$ cat src/rtl/output_mem_reader_pkg.sv
// Shared types and default sizing for the output-memory reader.
// The reader streams a block of words from a synchronous-read memory.
package out_mem_pkg;

    localparam int ADD_SIZE_DEF   = 11;
    localparam int DATA_SIZE_DEF  = 32;
    localparam int FIFO_DEPTH_DEF = 4;

    typedef enum logic [1:0] {
        IDLE  = 2'd0,
        RUN   = 2'd1,
        DRAIN = 2'd2,
        DONE  = 2'd3
    } state_t;

endpackage

$ cat src/rtl/output_mem_reader_if.sv
// Memory read port plus outgoing valid/ready stream of the output-memory reader.
// "master" is the reader side; "slave" is the memory/downstream side.
interface output_mem_reader_if #(
    parameter int ADD_SIZE  = out_mem_pkg::ADD_SIZE_DEF,
    parameter int DATA_SIZE = out_mem_pkg::DATA_SIZE_DEF
);

    logic                 read_en;
    logic [ADD_SIZE-1:0]  read_address;
    logic [DATA_SIZE-1:0] read_data_out;
    logic                 m_valid;
    logic                 m_ready;
    logic [DATA_SIZE-1:0] m_data;
    logic                 m_last;

    modport master (
        output read_en, read_address, m_valid, m_data, m_last,
        input  read_data_out, m_ready
    );

    modport slave (
        input  read_en, read_address, m_valid, m_data, m_last,
        output read_data_out, m_ready
    );

endinterface

$ cat src/rtl/output_mem_reader_fifo.sv
// Small synchronous FIFO with occupancy count, used as the reader's output buffer.
// DEPTH must be a power of two so the pointers wrap naturally.
module out_mem_fifo #(
    parameter int WIDTH = 32,
    parameter int DEPTH = 4
) (
    input  logic                     clk,
    input  logic                     rst,
    input  logic                     wr_en,
    input  logic [WIDTH-1:0]         wr_data,
    input  logic                     rd_en,
    output logic [WIDTH-1:0]         rd_data,
    output logic [$clog2(DEPTH):0]   count,
    output logic                     empty
);

    localparam int AW = $clog2(DEPTH);
    localparam logic [AW-1:0] PTR_ONE = 1;
    localparam logic [AW:0]   CNT_ONE = 1;

    logic [WIDTH-1:0] mem_q [DEPTH];
    logic [WIDTH-1:0] mem_d [DEPTH];
    logic [AW-1:0]    wr_ptr_q, wr_ptr_d;
    logic [AW-1:0]    rd_ptr_q, rd_ptr_d;
    logic [AW:0]      count_q, count_d;

    always_comb begin
        mem_d    = mem_q;
        wr_ptr_d = wr_ptr_q;
        rd_ptr_d = rd_ptr_q;
        count_d  = count_q;
        if (wr_en) begin
            mem_d[wr_ptr_q] = wr_data;
            wr_ptr_d        = wr_ptr_q + PTR_ONE;
        end
        if (rd_en) begin
            rd_ptr_d = rd_ptr_q + PTR_ONE;
        end
        // A push and a pop in the same cycle cancel out.
        case ({wr_en, rd_en})
            2'b10:   count_d = count_q + CNT_ONE;
            2'b01:   count_d = count_q - CNT_ONE;
            default: count_d = count_q;
        endcase
    end

    always_ff @(posedge clk or negedge rst) begin
        if (!rst) begin
            for (int i = 0; i < DEPTH; i++) begin
                mem_q[i] <= '0;
            end
            wr_ptr_q <= '0;
            rd_ptr_q <= '0;
            count_q  <= '0;
        end else begin
            mem_q    <= mem_d;
            wr_ptr_q <= wr_ptr_d;
            rd_ptr_q <= rd_ptr_d;
            count_q  <= count_d;
        end
    end

    assign rd_data = mem_q[rd_ptr_q];
    assign count   = count_q;
    assign empty   = (count_q == '0);

endmodule

$ cat src/rtl/output_mem_reader.sv
// Reads length words starting at base_addr from a one-cycle-latency memory and
// streams them out in order, throttling reads so the buffer can never overflow.
module output_mem_reader
    import out_mem_pkg::*;
#(
    parameter int ADD_SIZE   = ADD_SIZE_DEF,
    parameter int DATA_SIZE  = DATA_SIZE_DEF,
    parameter int FIFO_DEPTH = FIFO_DEPTH_DEF
) (
    input  logic                 clk,
    input  logic                 rst,
    input  logic                 start,
    input  logic [ADD_SIZE-1:0]  base_addr,
    input  logic [ADD_SIZE:0]    length,
    output logic                 busy,
    output logic                 done,
    output_mem_reader_if.master  bus
);

    localparam int CW = $clog2(FIFO_DEPTH) + 1;
    localparam logic [ADD_SIZE-1:0] ADDR_ONE = 1;
    localparam logic [ADD_SIZE:0]   LEN_ONE  = 1;

    state_t                state_q, state_d;
    logic [ADD_SIZE-1:0]   addr_q, addr_d;
    logic [ADD_SIZE:0]     len_q, len_d;
    logic [ADD_SIZE:0]     issued_q, issued_d;
    logic [ADD_SIZE:0]     sent_q, sent_d;
    logic                  in_flight_q, in_flight_d;

    logic [CW-1:0]         fifo_count;
    logic                  fifo_empty;
    logic [DATA_SIZE-1:0]  fifo_data;
    logic [CW:0]           occupancy;
    logic                  issue;
    logic                  pop;
    logic                  last_beat;

    // A read is only issued when its data is guaranteed a free buffer slot.
    assign occupancy = {1'b0, fifo_count} + {{CW{1'b0}}, in_flight_q};
    assign issue     = (state_q == RUN) && (occupancy < (CW+1)'(FIFO_DEPTH));
    assign pop       = !fifo_empty && bus.m_ready;
    assign last_beat = (sent_q == len_q - LEN_ONE);

    always_comb begin
        state_d     = state_q;
        addr_d      = addr_q;
        len_d       = len_q;
        issued_d    = issued_q;
        sent_d      = sent_q;
        in_flight_d = issue;
        if (pop) begin
            sent_d = sent_q + LEN_ONE;
        end
        case (state_q)
            IDLE: begin
                if (start) begin
                    addr_d   = base_addr;
                    len_d    = length;
                    issued_d = '0;
                    sent_d   = '0;
                    state_d  = (length == '0) ? DONE : RUN;
                end
            end
            RUN: begin
                if (issue) begin
                    addr_d   = addr_q + ADDR_ONE;
                    issued_d = issued_q + LEN_ONE;
                    if (issued_q == len_q - LEN_ONE) begin
                        state_d = DRAIN;
                    end
                end
            end
            DRAIN: begin
                if (pop && last_beat) begin
                    state_d = DONE;
                end
            end
            DONE:    state_d = IDLE;
            default: state_d = IDLE;
        endcase
    end

    always_ff @(posedge clk or negedge rst) begin
        if (!rst) begin
            state_q     <= IDLE;
            addr_q      <= '0;
            len_q       <= '0;
            issued_q    <= '0;
            sent_q      <= '0;
            in_flight_q <= 1'b0;
        end else begin
            state_q     <= state_d;
            addr_q      <= addr_d;
            len_q       <= len_d;
            issued_q    <= issued_d;
            sent_q      <= sent_d;
            in_flight_q <= in_flight_d;
        end
    end

    out_mem_fifo #(
        .WIDTH (DATA_SIZE),
        .DEPTH (FIFO_DEPTH)
    ) u_fifo (
        .clk     (clk),
        .rst     (rst),
        .wr_en   (in_flight_q),
        .wr_data (bus.read_data_out),
        .rd_en   (pop),
        .rd_data (fifo_data),
        .count   (fifo_count),
        .empty   (fifo_empty)
    );

    assign bus.read_en      = issue;
    assign bus.read_address = addr_q;
    assign bus.m_valid      = !fifo_empty;
    assign bus.m_data       = fifo_data;
    assign bus.m_last       = !fifo_empty && last_beat;
    assign busy             = (state_q != IDLE);
    assign done             = (state_q == DONE);

endmodule

$ cat src/flat_wrapper.sv
// flat-port wrapper written by rule: the top's interface ports become plain ports
module output_mem_reader_flat import out_mem_pkg::*;
#(
    parameter int ADD_SIZE   = ADD_SIZE_DEF,
    parameter int DATA_SIZE  = DATA_SIZE_DEF,
    parameter int FIFO_DEPTH = FIFO_DEPTH_DEF
)
  (clk, rst, start, base_addr, length, busy, done, bus_read_en, bus_read_address, bus_m_valid, bus_m_data, bus_m_last, bus_read_data_out, bus_m_ready);
  output_mem_reader_if #(.ADD_SIZE(ADD_SIZE), .DATA_SIZE(DATA_SIZE)) bus_i ();
  input  logic clk;
  input  logic rst;
  input  logic start;
  input  logic [ADD_SIZE-1:0] base_addr;
  input  logic [ADD_SIZE:0] length;
  output logic busy;
  output logic done;
  output wire logic [$bits(bus_i.read_en)-1:0] bus_read_en;
  output wire logic [$bits(bus_i.read_address)-1:0] bus_read_address;
  output wire logic [$bits(bus_i.m_valid)-1:0] bus_m_valid;
  output wire logic [$bits(bus_i.m_data)-1:0] bus_m_data;
  output wire logic [$bits(bus_i.m_last)-1:0] bus_m_last;
  input wire logic [$bits(bus_i.read_data_out)-1:0] bus_read_data_out;
  input wire logic [$bits(bus_i.m_ready)-1:0] bus_m_ready;
  assign bus_read_en = bus_i.read_en;
  assign bus_read_address = bus_i.read_address;
  assign bus_m_valid = bus_i.m_valid;
  assign bus_m_data = bus_i.m_data;
  assign bus_m_last = bus_i.m_last;
  assign bus_i.read_data_out = bus_read_data_out;
  assign bus_i.m_ready = bus_m_ready;
  output_mem_reader #(.ADD_SIZE(ADD_SIZE), .DATA_SIZE(DATA_SIZE), .FIFO_DEPTH(FIFO_DEPTH)) u_core (.clk(clk), .rst(rst), .start(start), .base_addr(base_addr), .length(length), .busy(busy), .done(done), .bus(bus_i));
endmodule
$ cat config.mk
export PLATFORM = asap7
export DESIGN_NAME = output_mem_reader_flat
export DESIGN_NICKNAME = d
export VERILOG_FILES = /design/src/rtl/output_mem_reader_pkg.sv /design/src/rtl/output_mem_reader_if.sv /design/src/rtl/output_mem_reader_fifo.sv /design/src/rtl/output_mem_reader.sv /design/src/flat_wrapper.sv
export SDC_FILE = /design/constraint.sdc
export NUM_CORES = 1
export LEC_CHECK = 0
export BUFFER_PORTS_ARGS = -buffer_cell BUFx2_ASAP7_75t_R
export CAP_MARGIN = 20
export CELL_PAD_IN_SITES_DETAIL_PLACEMENT = 0
export CELL_PAD_IN_SITES_GLOBAL_PLACEMENT = 1
export CORE_UTILIZATION = 49
export CORNER = BC
export CTS_CLUSTER_SIZE = 40
export DETAILED_ROUTE_END_ITERATION = 7
export GPL_TIMING_DRIVEN = 0
export PLACE_DENSITY_LB_ADDON = 0.1
export SYNTH_ARGS = -nofsm -noshare
export SYNTH_HDL_FRONTEND = slang
export SYNTH_HIERARCHICAL = 1
export SYNTH_MINIMUM_KEEP_SIZE = 0
export SYNTH_SLANG_ARGS = --single-unit
$ cat constraint.sdc
# times in ps, capacitances in fF
create_clock -name clk -period 298 [get_ports clk]
set_input_delay 29.8 -clock clk [delete_from_list [all_inputs] [get_ports clk]]
set_output_delay 29.8 -clock clk [all_outputs]
set_load 0.5 [all_outputs]
$ cat asap7_excerpts/config.mk
# Some lines of asap7/config.mk
# The design's config.mk overrides what is set with ?=.
export DONT_USE_CELLS          = *x1p*_ASAP7* *xp*_ASAP7*
export DONT_USE_CELLS          += SDF* ICG*
export PLACE_DENSITY ?= 0.60
export MIN_ROUTING_LAYER       ?= M2
export MIN_CLK_ROUTING_LAYER   ?= M4
export MAX_ROUTING_LAYER       ?= M7
$ cat asap7_excerpts/tech.lef
# Some lines of asap7/lef/asap7_tech_1x_201209.lef
LAYER M1
  TYPE ROUTING ;
  DIRECTION VERTICAL ;
  PITCH 0.036 ;
  WIDTH 0.018 ;
END M1
LAYER M2
  TYPE ROUTING ;
  DIRECTION HORIZONTAL ;
  WIDTH 0.018 ;
  PITCH 0.045 0.036 ;
END M2
LAYER M3
  TYPE ROUTING ;
  DIRECTION VERTICAL ;
  PITCH 0.036 ;
  WIDTH 0.018 ;
END M3
LAYER M4
  TYPE ROUTING ;
  DIRECTION HORIZONTAL ;
  PITCH 0.048 ;
  WIDTH 0.024 ;
END M4
LAYER M5
  TYPE ROUTING ;
  DIRECTION VERTICAL ;
  PITCH 0.048 ;
  WIDTH 0.024 ;
END M5
LAYER M6
  TYPE ROUTING ;
  DIRECTION HORIZONTAL ;
  PITCH 0.064 ;
  WIDTH 0.032 ;
END M6
LAYER M7
  TYPE ROUTING ;
  DIRECTION VERTICAL ;
  PITCH 0.064 ;
  WIDTH 0.032 ;
  TYPE ROUTING ;
  DIRECTION VERTICAL ;
END M7
# Some lines of asap7/lef/asap7sc7p5t_28_R_1x_220121a.lef
SITE asap7sc7p5t
  CLASS CORE ;
  SIZE 0.054 BY 0.270 ;
END asap7sc7p5t
$ cat asap7_excerpts/setRC.tcl
# Some lines of asap7/setRC.tcl
# Resistance in kohm and capacitance in fF, per um of wire. Final timing uses extracted values instead.
set_layer_rc -layer M2 -resistance 4.62311E-02 -capacitance 1.84542E-01
set_layer_rc -layer M3 -resistance 3.63251E-02 -capacitance 1.53955E-01
set_layer_rc -layer M4 -resistance 2.03083E-02 -capacitance 1.89434E-01
set_layer_rc -layer M5 -resistance 1.93005E-02 -capacitance 1.71593E-01
set_layer_rc -layer M6 -resistance 1.18619E-02 -capacitance 1.76146E-01
set_layer_rc -layer M7 -resistance 1.25311E-02 -capacitance 1.47030E-01
set_wire_rc -signal -resistance 3.23151E-02 -capacitance 1.73323E-01
set_wire_rc -clock -resistance 5.13971E-02 -capacitance 1.44549E-01
$ cat asap7_excerpts/cells.lib
/* An excerpt, not the whole library; the values are those that the flow read. It holds, for a
   selection of cell families, the type with the most instances after synthesis (run 1). Some cells
   of the worst setup path after synthesis (run 1) are included. Some of that path's arcs have their
   delay table, with only the index points near the path's slews and loads. All files have the units
   and conditions of the first. Everything else is left out. */
/* asap7/lib/NLDM/asap7sc7p5t_AO_RVT_FF_nldm_211120.lib.gz */
library (asap7sc7p5t_AO_RVT_FF_nldm_211120) {
  delay_model : table_lookup;
  capacitive_load_unit (1,ff);
  leakage_power_unit : "1pW";
  time_unit : "1ps";
  voltage_unit : "1V";
  input_threshold_pct_fall : 50;
  input_threshold_pct_rise : 50;
  nom_temperature : 0;
  nom_voltage : 0.77;
  output_threshold_pct_fall : 50;
  output_threshold_pct_rise : 50;
  slew_lower_threshold_pct_fall : 10;
  slew_lower_threshold_pct_rise : 10;
  slew_upper_threshold_pct_fall : 90;
  slew_upper_threshold_pct_rise : 90;
  operating_conditions (PVT_0P77V_0C) {
    process : 1;
    temperature : 0;
    voltage : 0.77;
  }
  cell (AO21x1_ASAP7_75t_R) {
    area : 0.08748;
    leakage_power () {
      value : 82.0151;
    }
    pin (Y) {
      direction : output;
      function : "(A1 * A2) + (B)";
    }
    pin (A1) {
      direction : input;
      capacitance : 0.620008;
      rise_capacitance : 0.620008;
      fall_capacitance : 0.611597;
    }
    pin (A2) {
      direction : input;
      capacitance : 0.634173;
      rise_capacitance : 0.634173;
      fall_capacitance : 0.634001;
    }
    pin (B) {
      direction : input;
      capacitance : 0.634463;
      rise_capacitance : 0.626818;
      fall_capacitance : 0.634463;
    }
  }
}
/* asap7/lib/NLDM/asap7sc7p5t_SIMPLE_RVT_FF_nldm_211120.lib.gz */
library (asap7sc7p5t_SIMPLE_RVT_FF_nldm_250407) {
  lu_table_template (delay_template_7x7) {
    variable_1 : input_net_transition;
    variable_2 : total_output_net_capacitance;
  }
  cell (AND2x2_ASAP7_75t_R) {
    area : 0.08748;
    pin (Y) {
      direction : output;
      function : "(A * B)";
      timing () {
        related_pin : "B";
        timing_sense : positive_unate;
        timing_type : combinational;
        cell_rise (delay_template_7x7) {
          index_1 ("5, 10");
          index_2 ("1.44, 2.88");
          values ( \
            "14.5526, 17.064", \
            "16.0074, 18.5079" \
          );
        }
      }
    }
    pin (A) {
      direction : input;
      capacitance : 0.565527;
      rise_capacitance : 0.565527;
      fall_capacitance : 0.554236;
    }
    pin (B) {
      direction : input;
      capacitance : 0.577011;
      rise_capacitance : 0.576139;
      fall_capacitance : 0.577011;
    }
  }
  cell (NOR2x1_ASAP7_75t_R) {
    area : 0.08748;
    cell_leakage_power : 45.8729;
    leakage_power () {
      value : 45.8729;
    }
    pin (Y) {
      direction : output;
      function : "(!A * !B)";
    }
    pin (A) {
      direction : input;
      capacitance : 1.08944;
      rise_capacitance : 1.05275;
      fall_capacitance : 1.08944;
    }
    pin (B) {
      direction : input;
      capacitance : 1.10419;
      rise_capacitance : 1.10419;
      fall_capacitance : 1.10223;
    }
  }
  cell (OR2x2_ASAP7_75t_R) {
    area : 0.08748;
    pin (Y) {
      direction : output;
      function : "(A) + (B)";
      timing () {
        related_pin : "A";
        timing_sense : positive_unate;
        timing_type : combinational;
        cell_fall (delay_template_7x7) {
          index_1 ("10, 20, 40, 80");
          index_2 ("1.44, 2.88");
          values ( \
            "17.8061, 20.2612", \
            "20.041, 22.4971", \
            "23.4809, 26.0188", \
            "28.4383, 31.1127" \
          );
        }
      }
    }
    pin (A) {
      direction : input;
      capacitance : 0.574119;
      rise_capacitance : 0.561511;
      fall_capacitance : 0.574119;
    }
    pin (B) {
      direction : input;
      capacitance : 0.572042;
      rise_capacitance : 0.572042;
      fall_capacitance : 0.571471;
    }
  }
  cell (OR4x2_ASAP7_75t_R) {
    area : 0.11664;
    pin (Y) {
      direction : output;
      function : "(A) + (B) + (C) + (D)";
      timing () {
        related_pin : "D";
        timing_sense : positive_unate;
        timing_type : combinational;
        cell_fall (delay_template_7x7) {
          index_1 ("20, 40");
          index_2 ("1.44, 2.88");
          values ( \
            "33.878, 37.1541", \
            "36.5125, 39.7872" \
          );
        }
      }
    }
    pin (A) {
      direction : input;
      capacitance : 0.656953;
      rise_capacitance : 0.656953;
      fall_capacitance : 0.655805;
    }
    pin (B) {
      direction : input;
      capacitance : 0.61397;
      rise_capacitance : 0.602273;
      fall_capacitance : 0.61397;
    }
    pin (C) {
      direction : input;
      capacitance : 0.611683;
      rise_capacitance : 0.599487;
      fall_capacitance : 0.611683;
    }
    pin (D) {
      direction : input;
      capacitance : 0.629715;
      rise_capacitance : 0.616013;
      fall_capacitance : 0.629715;
    }
  }
  cell (OR5x1_ASAP7_75t_R) {
    area : 0.11664;
    pin (Y) {
      direction : output;
      function : "(A) + (B) + (C) + (D) + (E)";
      timing () {
        related_pin : "E";
        timing_sense : positive_unate;
        timing_type : combinational;
        cell_fall (delay_template_7x7) {
          index_1 ("5, 10, 20, 40");
          index_2 ("2.88, 5.76");
          values ( \
            "39.835, 48.3359", \
            "40.6736, 49.1681", \
            "42.1233, 50.6051", \
            "44.5211, 53.0345" \
          );
        }
      }
    }
    pin (A) {
      direction : input;
      capacitance : 0.56734;
      rise_capacitance : 0.56734;
      fall_capacitance : 0.565436;
    }
    pin (B) {
      direction : input;
      capacitance : 0.522478;
      rise_capacitance : 0.511084;
      fall_capacitance : 0.522478;
    }
    pin (C) {
      direction : input;
      capacitance : 0.520474;
      rise_capacitance : 0.508527;
      fall_capacitance : 0.520474;
    }
    pin (D) {
      direction : input;
      capacitance : 0.52088;
      rise_capacitance : 0.508005;
      fall_capacitance : 0.52088;
    }
    pin (E) {
      direction : input;
      capacitance : 0.561649;
      rise_capacitance : 0.547954;
      fall_capacitance : 0.561649;
    }
  }
  cell (XOR2x2_ASAP7_75t_R) {
    area : 0.16038;
    pin (Y) {
      direction : output;
      function : "(A * !B) + (!A * B)";
      timing () {
        related_pin : "B";
        timing_sense : non_unate;
        timing_type : combinational;
        cell_rise (delay_template_7x7) {
          index_1 ("5, 10, 20, 40");
          index_2 ("1.44, 2.88");
          values ( \
            "23.7563, 26.3745", \
            "25.3921, 28.0178", \
            "28.3523, 30.9757", \
            "32.7811, 35.3928" \
          );
        }
      }
    }
    pin (A) {
      direction : input;
      capacitance : 0.995826;
      rise_capacitance : 0.918719;
      fall_capacitance : 0.995826;
    }
    pin (B) {
      direction : input;
      capacitance : 1.08174;
      rise_capacitance : 1.08174;
      fall_capacitance : 1.0752;
    }
  }
}
/* asap7/lib/NLDM/asap7sc7p5t_SEQ_RVT_FF_nldm_220123.lib */
library (asap7sc7p5t_SEQ_RVT_FF_nldm_220123) {
  lu_table_template (delay_template_7x7) {
    variable_1 : input_net_transition;
    variable_2 : total_output_net_capacitance;
  }
  cell (DFFASRHQNx1_ASAP7_75t_R) {
    area : 0.37908;
    leakage_power () {
      value : 190.671;
    }
    pin (QN) {
      direction : output;
      function : "IQN";
      timing () {
        related_pin : "CLK";
        timing_sense : non_unate;
        timing_type : rising_edge;
        cell_fall (delay_template_7x7) {
          index_1 ("5, 10");
          index_2 ("1.44, 2.88, 5.76");
          values ( \
            "40.4407, 46.7566, 56.3899", \
            "41.9779, 48.2945, 57.9249" \
          );
        }
      }
    }
    pin (CLK) {
      direction : input;
      capacitance : 0.503152;
      rise_capacitance : 0.503152;
      fall_capacitance : 0.502958;
    }
    pin (D) {
      direction : input;
      capacitance : 0.623429;
      rise_capacitance : 0.623429;
      fall_capacitance : 0.620511;
    }
    pin (RESETN) {
      direction : input;
      capacitance : 0.802909;
      rise_capacitance : 0.802909;
      fall_capacitance : 0.800303;
    }
    pin (SETN) {
      direction : input;
      capacitance : 1.16446;
      rise_capacitance : 1.16211;
      fall_capacitance : 1.16446;
    }
    ff (IQN,IQNN) {
      clear : "!SETN";
      clocked_on : "CLK";
      next_state : "!D";
      preset : "!RESETN";
    }
  }
}
### The excerpt's cells in the synthesized netlist (run 1)

Cells by type
* DFFASRHQNx1: number 185, area 70.130 µm²
* NOR2x1: number 145, area 12.685 µm²
* AO21x1: number 107, area 9.360 µm²
* OR2x2: number 40, area 3.499 µm²
* AND2x2: number 16, area 1.400 µm²
* XOR2x2: number 13, area 2.085 µm²
* OR5x1: number 7, area 0.816 µm²
* OR4x2: number 1, area 0.117 µm²
* types not in the excerpt (35): number 494, area 50.593 µm²
* all cells: number 1008, area 150.684 µm²

### Slew, load and delay along the worst setup path after synthesis (run 1)

Ideal clock, no wire load.

* kind: register to register
* clock arrival at the launching flip-flop: 0.0 ps

Arc by arc
* DFFASRHQNx1: pins CLK->QN, edge in and out rise->fall, input transition 0.0 ps, fanout 4, output load 3.69 fF, cell delay 47.9 ps, output arrival 47.9 ps
* OR2x2: pins A->Y, edge in and out fall->fall, input transition 30.7 ps, fanout 1, output load 0.56 fF, cell delay 20.4 ps, output arrival 68.3 ps
* OR5x1: pins E->Y, edge in and out fall->fall, input transition 6.3 ps, fanout 5, output load 3.46 fF, cell delay 41.8 ps, output arrival 110.0 ps
* OR5x1: pins E->Y, edge in and out fall->fall, input transition 25.4 ps, fanout 5, output load 3.53 fF, cell delay 44.7 ps, output arrival 154.7 ps
* OR4x2: pins D->Y, edge in and out fall->fall, input transition 25.9 ps, fanout 2, output load 1.71 fF, cell delay 35.3 ps, output arrival 190.0 ps
* XOR2x2: pins B->Y, edge in and out fall->rise, input transition 12.8 ps, fanout 1, output load 0.58 fF, cell delay 24.7 ps, output arrival 214.6 ps
* AND2x2: pins B->Y, edge in and out rise->rise, input transition 6.6 ps, fanout 1, output load 0.62 fF, cell delay 13.6 ps, output arrival 228.2 ps

* data arrival time: 228.2 ps
* data required time: 283.4 ps
* setup slack: 55.1 ps

==> results of run 1 <==
cell usage in the layout (no fill, tap or decap), types with 3 or more instances in the layout:
cell type    instances
AND2x2              16
AND3x1              22
AND4x1              10
AO21x1             107
AO21x2              84
AO221x1              3
AOI211x1             3
AOI21x1              9
AOI22x1              6
BUFx10              16
BUFx12f             15
BUFx2              249
BUFx3               40
BUFx6f               6
DFFASRHQNx1        185
INVx1               67
INVx2                3
INVx3                3
INVx5                5
NAND2x1             47
NOR2x1             145
OA211x2             35
OA21x2              19
OAI21x1             47
OAI22x1              4
OR2x2               40
OR3x1               16
OR4x1                8
OR5x1                7
TIEHIx1            185
XNOR2x2             23
XOR2x2              13
metrics by stage:
stage / setup WS (ps) / util, %
after global placement: 18.3 / 56.3
final: -0.800 / 62.0
after CTS: -0.671 / 61.7
after floorplan: 55.1 / -
after detailed placement: 45.3 / 56.5
after global routing: -7.13 / 62.0
power groups by stage:
stage | registers, mW | clock network [mW] | logic, mW
floorplan | 1.77 | 0 | 2.35
global placement | 1.81 | 0 | 2.83
detailed placement | 1.81 | 0 | 2.85
CTS | 1.77 | 0.797 | 2.98
global route | 1.80 | 0.824 | 3.12
finish | 1.77 | 0.791 | 2.99
area by class of cell:
type                       count  area [sq um]  area share (%)
buffer                        67          8.37            4.46
tap                          128          3.73            1.99
tie                          185          8.09            4.32
inverter                      70          3.11            1.66
multi-input combinational    683          69.2            36.9
timing repair buffer         246          18.8            10.0
clock inverter                12          2.07            1.10
sequential                   185          70.1            37.4
clock buffer                  20          3.95            2.11
repair_timing:
action,in CTS,in global routing
resized for setup,7,1
setup buffers,16,5
pin swaps,3,2
hold buffers,109,8
endpoints found under the hold margin,205,8
endpoints found under the setup margin,1,1
worst paths after layout:
kind / end / slack (ps) / depth (start not counted)
setup reg to reg: u_core/sent_q[11]$_DFF_PN0_ / 40 / 6
setup / recovery: bus_m_last / -0.8 / 7
max in group asynchronous: u_core/u_fifo/mem_q[39]$_DFFE_PN0P_ / 175 / 5
min in group clk: u_core/u_fifo/mem_q[26]$_DFFE_PN0P_ / 4 / 4
hold reg to reg: u_core/bus.read_address[10]$_DFFE_PN0P_ / 44 / 1
hold / removal: u_core/sent_q[0]$_DFF_PN0_ / 2 / 3
routing by layer:
metal  global-route usage (%)  routed length (um)  up-vias
M5                       2.39                  91        0
M6                          0                   0        0
M7                          0                   0        -
M1                          -                   -     4099
M3                       22.1                1680      707
M2                       26.0                1290     6204
M4                       2.60                 330       89
registers in the layout, summed over array words and instances (netlist names):
register,flops
u_core/u_fifo/mem_q,128
u_core/issued_q,12
u_core/len_q,12
u_core/sent_q,12
u_core/bus.read_address,11
u_core/u_fifo/count,3
u_core/state_q,2
u_core/u_fifo/rd_ptr_q,2
u_core/u_fifo/wr_ptr_q,2
u_core/in_flight_q,1
worst min-delay path, stage by stage:
cell   delay (ps)
BUFx2          10
BUFx2          11
BUFx4          30
kinds of logic after synthesis:
| kind of cell | synth area share, % |
|---|---|
| other | 0.0581 |
| flip-flops | 46.5 |
| AO/OA/AOI/OAI | 22.5 |
| XOR/XNOR | 3.95 |
| buffers and inverters | 7.54 |
| AND/OR/NAND/NOR | 19.4 |
==> metrics.txt, run 1 <==
status finished, violations left; failing checks negative setup slack; CP max-delay cell DFFASRHQNx1; post-synth top area cell DFFASRHQNx1; synthesized cell area roughly 150 sq um; pin count of the biggest net entering global routing 68; syn_area_per_cell about 0.15 sq um; Clock Sinks approximately 190; area delta synth->final 24.5%; max frequency between 3 and 4 GHz; starting density of the core about half; Worst Path Class, Setup reg -> out; Max Cap Violations 0; TritonCTS clock tree built; Total Power roughly 5.6 mW; worst-skew pair later-pin latency 66 ps; CTS clock-pin slew for the worst setup and hold paths 15 ps; HPWL after DPL 2.27 mm; DP Area 171 sq um; most used flip-flop cell after synthesis DFFASRHQNx1; final hold vios 0; Fin Clk Skew around 6.4 ps; register bit total from synthesis approximately 190; CP required between 200 and 300 ps; Lkg Pwr between 90 and 100 nW; Worst Path Max Fanout 9; first-pass GRT wire length around 5.3 mm; P_int 3.47 mW; synth top area cells DFFASRHQNx1 47%, NOR2x1 8.4%, AO21x1 6.2%; vias in the first global route 10,100; Setup TNS -0.800 ps; worst path cell trace AND4x1 -> BUFx6f -> AND4x2 -> XNOR2x1 -> AND4x1 -> AND4x1 -> BUFx3; slowest stage delay, CP between 40 and 50 ps; sequential area share after synthesis between 40% and 50%; Die ar. about 380 sq um; Slew headroom approximately 51%; drt first pass iters 4; power density over the cells approximately 30,000 nW/um^2; share of layout cells above drive strength 1 between 40% and 50%; drt drc 0; Crit. End Element output pin; CP top delay family simple AND/OR/NAND/NOR gates; Design Area, Final about 190 sq um; Final Non-Filler Cells approximately 1,600; Synth top cells by count 185 x DFFASRHQNx1, 145 x NOR2x1, 107 x AO21x1; Mapped Cells 1,008; Clock power frac ~14%; top-area cell type share of the netlist area roughly 47%; fin crit share 100%; placed cells about 1,400; yosys warns 34; count leader, synth DFFASRHQNx1; library cells used by synthesis 43; # setup viols final 1; die outline height just under 20 um; Sw Share roughly 37%; Final Max Tran Viols 0; placer's final routability congestion estimate ~0.56; NetSw approximately 2.1 mW; total wire length approximately 3.4 mm; Root Buffer BUFx4; core box area approximately 300 sq um; filler instances roughly 1,700; CP most frequent cell AND4x1; Data arrival, critical path ~270 ps; final net count around 1,500; WL/cell roughly 2.1 um; WHS 1.67 ps; peak supply drop between 0.007 and 0.008 V; Via Count around 11,000; Vias/cell ~7.0; Critical R2R Launch u_core/sent_q[2]$_DFF_PN0_; I/O pins between 100 and 150; Port Buffers between 100 and 150; post-route setup slack -0.800 ps; Die W 19.5 um; antenna-violating nets left 0; Tmin final between 200 and 300 ps; Rows 64; GRT overflow 0; GRT Overall Usage 10.8%; Num CTS Buffers 17; Critical path origin u_core/len_q[2]$_DFFE_PN0P_; WP buf/inv 2; Max H-tree Level 4; slew at the pin closest to its max-slew limit 157 ps; Seq pwr share around a third; unrepaired setup endpoints after global routing true; Ant. Diodes 0; Starting DRT DRC Count 248; Post-synth ARST share 100%; Hold Crit Class in -> async; clk buf depth 2; Comb power frac 53.8%; crit path launch type flop
Power figures use the tool's default switching activity.
==> run 2: changes to the inputs <==
--- a/config.mk
+++ b/config.mk
@@ -9,6 +9,7 @@
 export CAP_MARGIN = 20
 export CELL_PAD_IN_SITES_DETAIL_PLACEMENT = 0
 export CELL_PAD_IN_SITES_GLOBAL_PLACEMENT = 1
+export CORE_MARGIN = 1
 export CORE_UTILIZATION = 49
 export CORNER = BC
 export CTS_CLUSTER_SIZE = 40
@@ -17,6 +18,4 @@
 export PLACE_DENSITY_LB_ADDON = 0.1
 export SYNTH_ARGS = -nofsm -noshare
 export SYNTH_HDL_FRONTEND = slang
-export SYNTH_HIERARCHICAL = 1
-export SYNTH_MINIMUM_KEEP_SIZE = 0
 export SYNTH_SLANG_ARGS = --single-unit
==> run 2 against run 1 <==
  * The run still ends with negative setup slack unresolved
  * First-iteration DRC count shrank 36%
  * Final cell count grew 2.4%
  * Via count shrank 1.1%
  * Clock skew shrank 1.8 ps
  * Combinational power grew 2%
  * Total power grew 2.3%
  * Critical path depth grew 3
  * Global-route usage grew 0.16 points
  * Synthesized cell count grew 4.0%
  * Synthesized area shrank 1.9%
  * Largest cell class unchanged
  * Highest routed layer unchanged
==> metrics.txt, run 2 <==
Hold Crit Class in -> async; register bit total from synthesis 185 (unchanged); # setup viols final 1 (unchanged); Root Buffer BUFx4; Layout Utilization 61.3% (-0.75 points); Clock Sinks 185 (unchanged); Via Count 11,000 (-1.1%); Mapped Cells 1,048 (+4.0%); starting density of the core 49.3% (-0.50 points); clk buf depth 2 (unchanged); Final Non-Filler Cells 1,634 (+2.4%); most common cell after layout, fill and taps aside BUFx2; share of layout cells above drive strength 1 31.9% (-8.4 points); core box area 300 sq um (-0.93%); main combinational cell family by area after synthesis compound AO/OA/AOI/OAI gates; Seq pwr share 32.8% (+0.8 points); Largest Register u_core.u_fifo.mem_q; TritonCTS clock tree built; Ant. Diodes 0 (unchanged); final net count 1,552 (+2.5%); max frequency 3.07 GHz (-8.3%); Post-synth ARST share 100% (unchanged); Max Cap Violations 0 (unchanged); CP top delay family simple AND/OR/NAND/NOR gates; compound-gate portion of the synthesized area 21.4% (-1.1 points); Rows 64 (unchanged); NetSw 2.16 mW (+3.5%); drt drc 0 (unchanged); Tmin final 326 ps (+27.2 ps); pre-CTS setup slack -0.115 ps (-45.4 ps); power density over the cells 30,900 nW/um^2 (+4.5%); CP required 268 ps (about the same); Data arrival, critical path 296 ps (+27 ps); failing checks negative setup slack; adder-cell share of the synthesized area 0% (unchanged); max reg flops 128 (unchanged); placed cells 1,467 (+2.8%); Die W 19.4 um (-0.87%); GRT Overall Usage 11.0% (+0.16 points); area delta synth->final 24.2%; WP buf/inv 3 (+1); Fin Clk Skew 4.60 ps (-1.80 ps); CP max-delay cell DFFASRHQNx1; fin crit share 109% (+9.1 points); layer with the highest usage M3; Num CTS Buffers 17 (unchanged); total wire length 3.31 mm (-2.4%); Sw Share 38.0% (+0.46 points); post-route setup slack -28.0 ps (-27.2 ps); library cells used by synthesis 37 (-14%); CTS clock-pin slew for the worst setup and hold paths 14 ps (about the same); Vias/cell 6.72 (-3.4%); crit path launch type flop; peak supply drop 0.00785 V (+7.4%); placer's final routability congestion estimate 0.544 (-2.7%); GRT overflow 0 (unchanged); slowest stage delay, CP 39 ps (-9 ps); most used flip-flop cell after synthesis DFFASRHQNx1; most frequent cells in the layout 290 x BUFx2, 220 x AO21x1, 185 x DFFASRHQNx1, 185 x TIEHIx1, 177 x NOR2x1; slew at the pin closest to its max-slew limit 163 ps (+5.14 ps); grt M4 use 2.23% (-0.37 points); I/O pins 107 (unchanged); Port Buffers 105 (-0.94%); Slew headroom 49.2% (-1.6 points); syn_area_per_cell 0.141 sq um (-5.7%); WL/cell 2.02 um (-4.7%); worst-skew pair later-pin latency 65 ps (about the same); Die ar. 375 sq um (-1.7%); P_int 3.52 mW (+1.5%); pin count of the biggest net entering global routing 68 (unchanged); XOR/XNOR share of the synthesized area 4.88% (+0.94 points); vias in the first global route 10,300 (+1.5%); synth top area cells DFFASRHQNx1 47%, AO21x1 13%, NOR2x1 10%; Final Max Tran Viols 0 (unchanged); top-area cell type share of the netlist area 47.4% (+0.91 points); die outline height 19.4 um (-0.87%); Synth top cells by count 220 x AO21x1, 185 x DFFASRHQNx1, 177 x NOR2x1; Starting DRT DRC Count 159 (-36%); post-synth top area cell DFFASRHQNx1; Worst Path Max Fanout 4 (-5); antenna-violating nets left 0 (unchanged); Simple-Gate Fraction of Synth Area 19.7% (+0.22 points); first-pass GRT wire length 5.15 mm (-2.2%); unrepaired setup endpoints after global routing true; final hold vios 0 (unchanged); synthesized cell area 148 sq um (-1.9%); sequential area share after synthesis 47.4% (+0.91 points); CP most frequent cell BUFx3; Crit. End Element output pin; Clock power frac 13.5% (-0.7 points); R2R Setup Slk 7 ps (-33 ps); Comb power frac 53.7% (about the same); count leader, synth AO21x1; Lkg Pwr 88.1 nW (-8.5%); drt first pass iters 4 (unchanged); yosys warns 1 (-97%); status finished, violations left; M3 usage 25.0% (+2.9 points); worst path cell trace BUFx3 -> BUFx3 -> XOR2x2 -> OR3x1 -> AO21x1 -> OA21x2 -> OR5x1 -> OR5x1 -> NOR2x1 -> BUFx3; Max H-tree Level 4 (unchanged); grt M2 use 23.5% (-2.4 points); Worst Path Class, Setup reg -> out; Total Power 5.68 mW (+2.3%); HPWL after DPL 2.22 mm (-2.4%)
## run 2: changes by cell type after synthesis, moves of 9 or more
| cell | change |
|---|---|
| AO21x1 | +113 |
| AO21x2 | -84 |
| BUFx12f | -14 |
| BUFx2 | +42 |
| BUFx3 | -20 |
| INVx1 | +32 |
| NOR2x1 | +32 |
| OAI21x1 | -27 |
| OR2x2 | -29 |
| OR3x1 | +9 |
## run 2: kinds of logic after synthesis
logic type,count (synthesis)
AOI/OAI and AO/OA,322
xor gates and xnor gates,45
buffers and inverters,172
DFF,185
other,1
and+or+nand+nor,323
## run 2: worst min-delay path: stages
cell and delay, ps:
BUFx2 10, BUFx2 11, BUFx4 30
## run 2: layout make-up
class,instances,area [sq um]
Fill cell,1675,116
Sequential cell,185,70.1
Multi-Input combinational cell,690,68.1
Timing Repair Buffer,242,18.4
Tie cell,185,8.09
Buffer,72,5.51
Inverter,100,4.39
Clock buffer,20,3.91
Tap cell,128,3.73
Clock inverter,12,1.30
## run 2: final timing paths
| kind | startpoint | end | cells past startpoint |
|---|---|---|---|
| max | u_core.len_q[2]$_DFFE_PN0P_ | bus_m_last | 10 |
| min | rst | u_core.u_fifo.mem_q[99]$_DFFE_PN0P_ | 3 |
| max reg2reg | u_core.u_fifo.count[1]$_DFFE_PN0P_ | u_core.sent_q[11]$_DFF_PN0_ | 7 |
| min reg2reg | u_core.bus.read_address[10]$_DFFE_PN0P_ | u_core.bus.read_address[10]$_DFFE_PN0P_ | 1 |
| max in group asynchronous | rst | u_core.bus.read_address[6]$_DFFE_PN0P_ | 5 |
| min in group clk | base_addr[10] | u_core.bus.read_address[10]$_DFFE_PN0P_ | 5 |
## run 2: what timing repair did
action	4_1_cts	5_1_grt
endpoints found under the setup margin	1	1
pin swaps	9	1
gates resized for setup	12	0
gates cloned	0	0
setup buffers	13	0
hold buffers	120	2
endpoints found under the hold margin	206	2
## run 2: through the flow
step           setup TNS [ps]  hold WS [ps]  instance area, sq um
6_report                -28.0          1.13                   184
5_1_grt                 -37.5         0.740                   184
4_1_cts                 -31.3        0.0343                   183
3_5_place_dp           -0.115          43.6                   168
3_3_place_gp           -0.159          43.4                   167
2_1_floorplan               0          12.9                   156
## run 2: power by group through the flow
stage / Combinational [mW] / Sequential [mW] / Clock [mW]
3_5_place_dp: 2.92 / 1.88 / 0
3_3_place_gp: 2.89 / 1.89 / 0
6_report: 3.05 / 1.86 / 0.767
5_1_grt: 3.19 / 1.89 / 0.797
4_1_cts: 3.05 / 1.86 / 0.776
2_1_floorplan: 2.40 / 1.84 / 0
## run 2: metal layers
metal  routed length [um]  part of all wire, %  vias to the layer above
M3                   1790                   54                      569
M4                    257                  7.8                       71
M6                      0                    0                        0
M7                      0                    0                        -
M5                     71                  2.1                        0
M1                      -                    -                     4179
M2                   1190                   36                     6155
==> run 3: changes to the inputs <==
--- a/config.mk
+++ b/config.mk
@@ -10,7 +10,7 @@
 export CELL_PAD_IN_SITES_DETAIL_PLACEMENT = 0
 export CELL_PAD_IN_SITES_GLOBAL_PLACEMENT = 1
 export CORE_MARGIN = 1
-export CORE_UTILIZATION = 49
+export CORE_UTILIZATION = 46
 export CORNER = BC
 export CTS_CLUSTER_SIZE = 40
 export DETAILED_ROUTE_END_ITERATION = 7
==> run 3 against run 2 <==
  * The run still ends with negative setup slack unresolved
  * Clock skew fell by 0.069 ps
  * Critical path depth decreased by 1
  * Design area is 0.15% higher
  * Final cell count unchanged
  * Die area grew 5.8%
  * First-iteration DRC count is 21% higher
  * Via count fell by 2.4%
  * Core utilization decreased by 3.6 points
  * Critical path type unchanged
  * Largest power group unchanged
==> metrics.txt, run 3 (synthesis gave the netlist of run 2 again) <==
worst-skew pair later-pin latency 65 ps (about the same); post-route setup slack -26.5 ps (+1.45 ps); CTS clock-pin slew for the worst setup and hold paths 14 ps (about the same); Design Area, Final 184 sq um (+0.15%); Worst Path Max Fanout 7 (+3); final hold vios 0 (unchanged); core box area 319 sq um (+6.3%); routed length on M4 251 um (-2.3%); Worst Path Class, Setup reg -> out; DR WL M3 1.73 mm (-3.2%); HPWL after DPL 2.22 mm (-0.12%); Max Cap Violations 0 (unchanged); fin crit share 109% (-0.49 points); DRT M2 WL 1.22 mm (+2.9%); pin count of the biggest net entering global routing 75 (+10%); total wire length 3.28 mm (-0.70%); Port Buffers 105 (unchanged); drt drc 0 (unchanged); Slew headroom 58.5% (+9.3 points); Rows 66 (+3.1%); starting density of the core 46.4% (-2.9 points); Fin Clk Skew 4.53 ps (-0.0692 ps); die outline height 19.9 um (+2.9%); vias in the first global route 10,100 (-1.7%); Hold Crit Class in -> reg; NetSw 2.13 mW (-1.3%); Comb power frac 53.0% (-0.7 points); WHS 2.42 ps (+1.29 ps); share of layout cells above drive strength 1 31.8% (-0.11 points); Root Buffer BUFx4; Die ar. 397 sq um (+5.8%); most common cell after layout, fill and taps aside BUFx2; Num CTS Buffers 17 (unchanged); clk buf depth 2 (unchanged); Layout Utilization 57.7% (-3.6 points); filler instances 1,860 (+11%); Data arrival, critical path 295 ps (about the same); R2R Setup Slk 8 ps (about the same); TritonCTS clock tree built; max frequency 3.08 GHz (+0.45%); Register Area 70.1 sq um (unchanged); Critical Path End bus_m_last; Tmin final 325 ps (-1.45 ps); Setup TNS -26.5 ps (+1.45 ps); WL/cell 2.01 um (-0.70%); power density over the cells 31,200 nW/um^2 (+0.87%); I/O pins 107 (unchanged); Sw Share 37.1% (-0.87 points); Critical path origin u_core.len_q[2]$_DFFE_PN0P_; Max H-tree Level 4 (unchanged); Total Power 5.74 mW (+1.0%); area delta synth->final 24.4%; Critical R2R Launch u_core.u_fifo.count[0]$_DFFE_PN0P_; crit path launch type flop; GRT overflow 0 (unchanged); Vias/cell 6.56 (-2.4%); placed cells 1,471 (+0.27%); Clock power frac 14.5% (+1.0 points); peak supply drop 0.00790 V (+0.62%); Ant. Diodes 0 (unchanged); final net count 1,548 (-0.26%); multi-input combinational cell area 68.2 sq um (about the same); unrepaired setup endpoints after global routing true; most frequent cells in the layout 288 x BUFx2, 220 x AO21x1, 185 x DFFASRHQNx1, 185 x TIEHIx1, 177 x NOR2x1; CP required 268 ps (about the same); RR Endpoint u_core.sent_q[11]$_DFF_PN0_; status finished, violations left; P_int 3.61 mW (+2.4%); R2R depth 8 (+1); placer's final routability congestion estimate 0.540 (-0.68%); DP Area 168 sq um (about the same); # setup viols final 1 (unchanged); Lkg Pwr 88.6 nW (+0.60%); Seq pwr share 32.4% (-0.4 points); max reg flops 128 (unchanged); failing checks negative setup slack; GRT Overall Usage 10.3% (-0.66 points); Clock Sinks 185 (unchanged); Die W 19.9 um (+2.9%); pre-CTS setup slack 1.62 ps (+1.73 ps); Starting DRT DRC Count 193 (+21%); drt first pass iters 4 (unchanged); Final Non-Filler Cells 1,634 (unchanged); slew at the pin closest to its max-slew limit 133 ps (-29.6 ps); antenna-violating nets left 0 (unchanged); Largest Register u_core.u_fifo.mem_q; first-pass GRT wire length 5.14 mm (about the same); Crit. End Element output pin; Final Max Tran Viols 0 (unchanged); Via Count 10,700 (-2.4%)
[run 3: changes by cell type in the layout (fill, tap and decap cells not counted), sizes merged]
cell	change
INV	-5
BUF	+2
CKINVDC	-1
[run 3: power by group through the flow]
stage	Combinational [mW]	Sequential, mW	Clock, mW
4_1_cts	3.05	1.86	0.843
3_3_place_gp	2.90	1.89	0
3_5_place_dp	2.92	1.88	0
2_1_floorplan	2.40	1.84	0
6_report	3.04	1.86	0.835
5_1_grt	3.19	1.89	0.868
[run 3: timing repair]
item | CTS | global route
setup endpoints to repair | 1 | 10
endpoints found under the hold margin | 212 | 2
resized for setup | 13 | 1
pin swaps | 5 | 1
hold buffers | 118 | 1
setup buffers | 12 | 0
[run 3: metal layers]
metal | vias to the layer above | track usage [%] | part of all wire, %
M1 | 4171 | - | -
M2 | 5979 | 22.8 | 37
M3 | 482 | 22.8 | 53
M4 | 83 | 2.39 | 7.6
M5 | 0 | 2.26 | 2.4
M6 | 0 | 0 | 0
M7 | - | 0 | 0
[run 3: how the worst min path moves through the flow]
| stage | startpoint | to | slack [ps] | depth (start not counted) |
|---|---|---|---|---|
| final | bus_m_ready | u_core.u_fifo.count[2]$_DFFE_PN0P_ | 2 | 4 |
| after global routing | bus_m_ready | u_core.u_fifo.count[2]$_DFFE_PN0P_ | 0.2 | 4 |
| after CTS | rst | u_core.u_fifo.mem_q[30]$_DFFE_PN0P_ | 0.5 | 2 |
| after detailed placement | u_core.bus.read_address[10]$_DFFE_PN0P_ | u_core.bus.read_address[10]$_DFFE_PN0P_ | 43 | 1 |
| after global placement | u_core.bus.read_address[10]$_DFFE_PN0P_ | u_core.bus.read_address[10]$_DFFE_PN0P_ | 43 | 1 |
| after floorplan | rst | u_core.bus.read_address[0]$_DFFE_PN0P_ | 13 | 0 |
[run 3: cell type report]
class                           instances  share of cell area [%]
Inverter                              100                    2.39
Clock buffer                           26                    2.71
Sequential cell                       185                    38.2
Multi-Input combinational cell        690                    37.1
Clock inverter                          6                   0.301
Timing Repair Buffer                  238                    9.86
Tap cell                              132                    2.09
Tie cell                              185                    4.40
Buffer                                 72                    3.01
[run 3: worst max-delay path: stages, from the launching register on]
cell and delay (ps):
DFFASRHQNx1 39, BUFx3 16, AND4x2 32, BUFx6f 17
AND3x1 19, XNOR2x2 23, XNOR2x2 26, OR5x1 34
NOR2x1 10, BUFx3 13
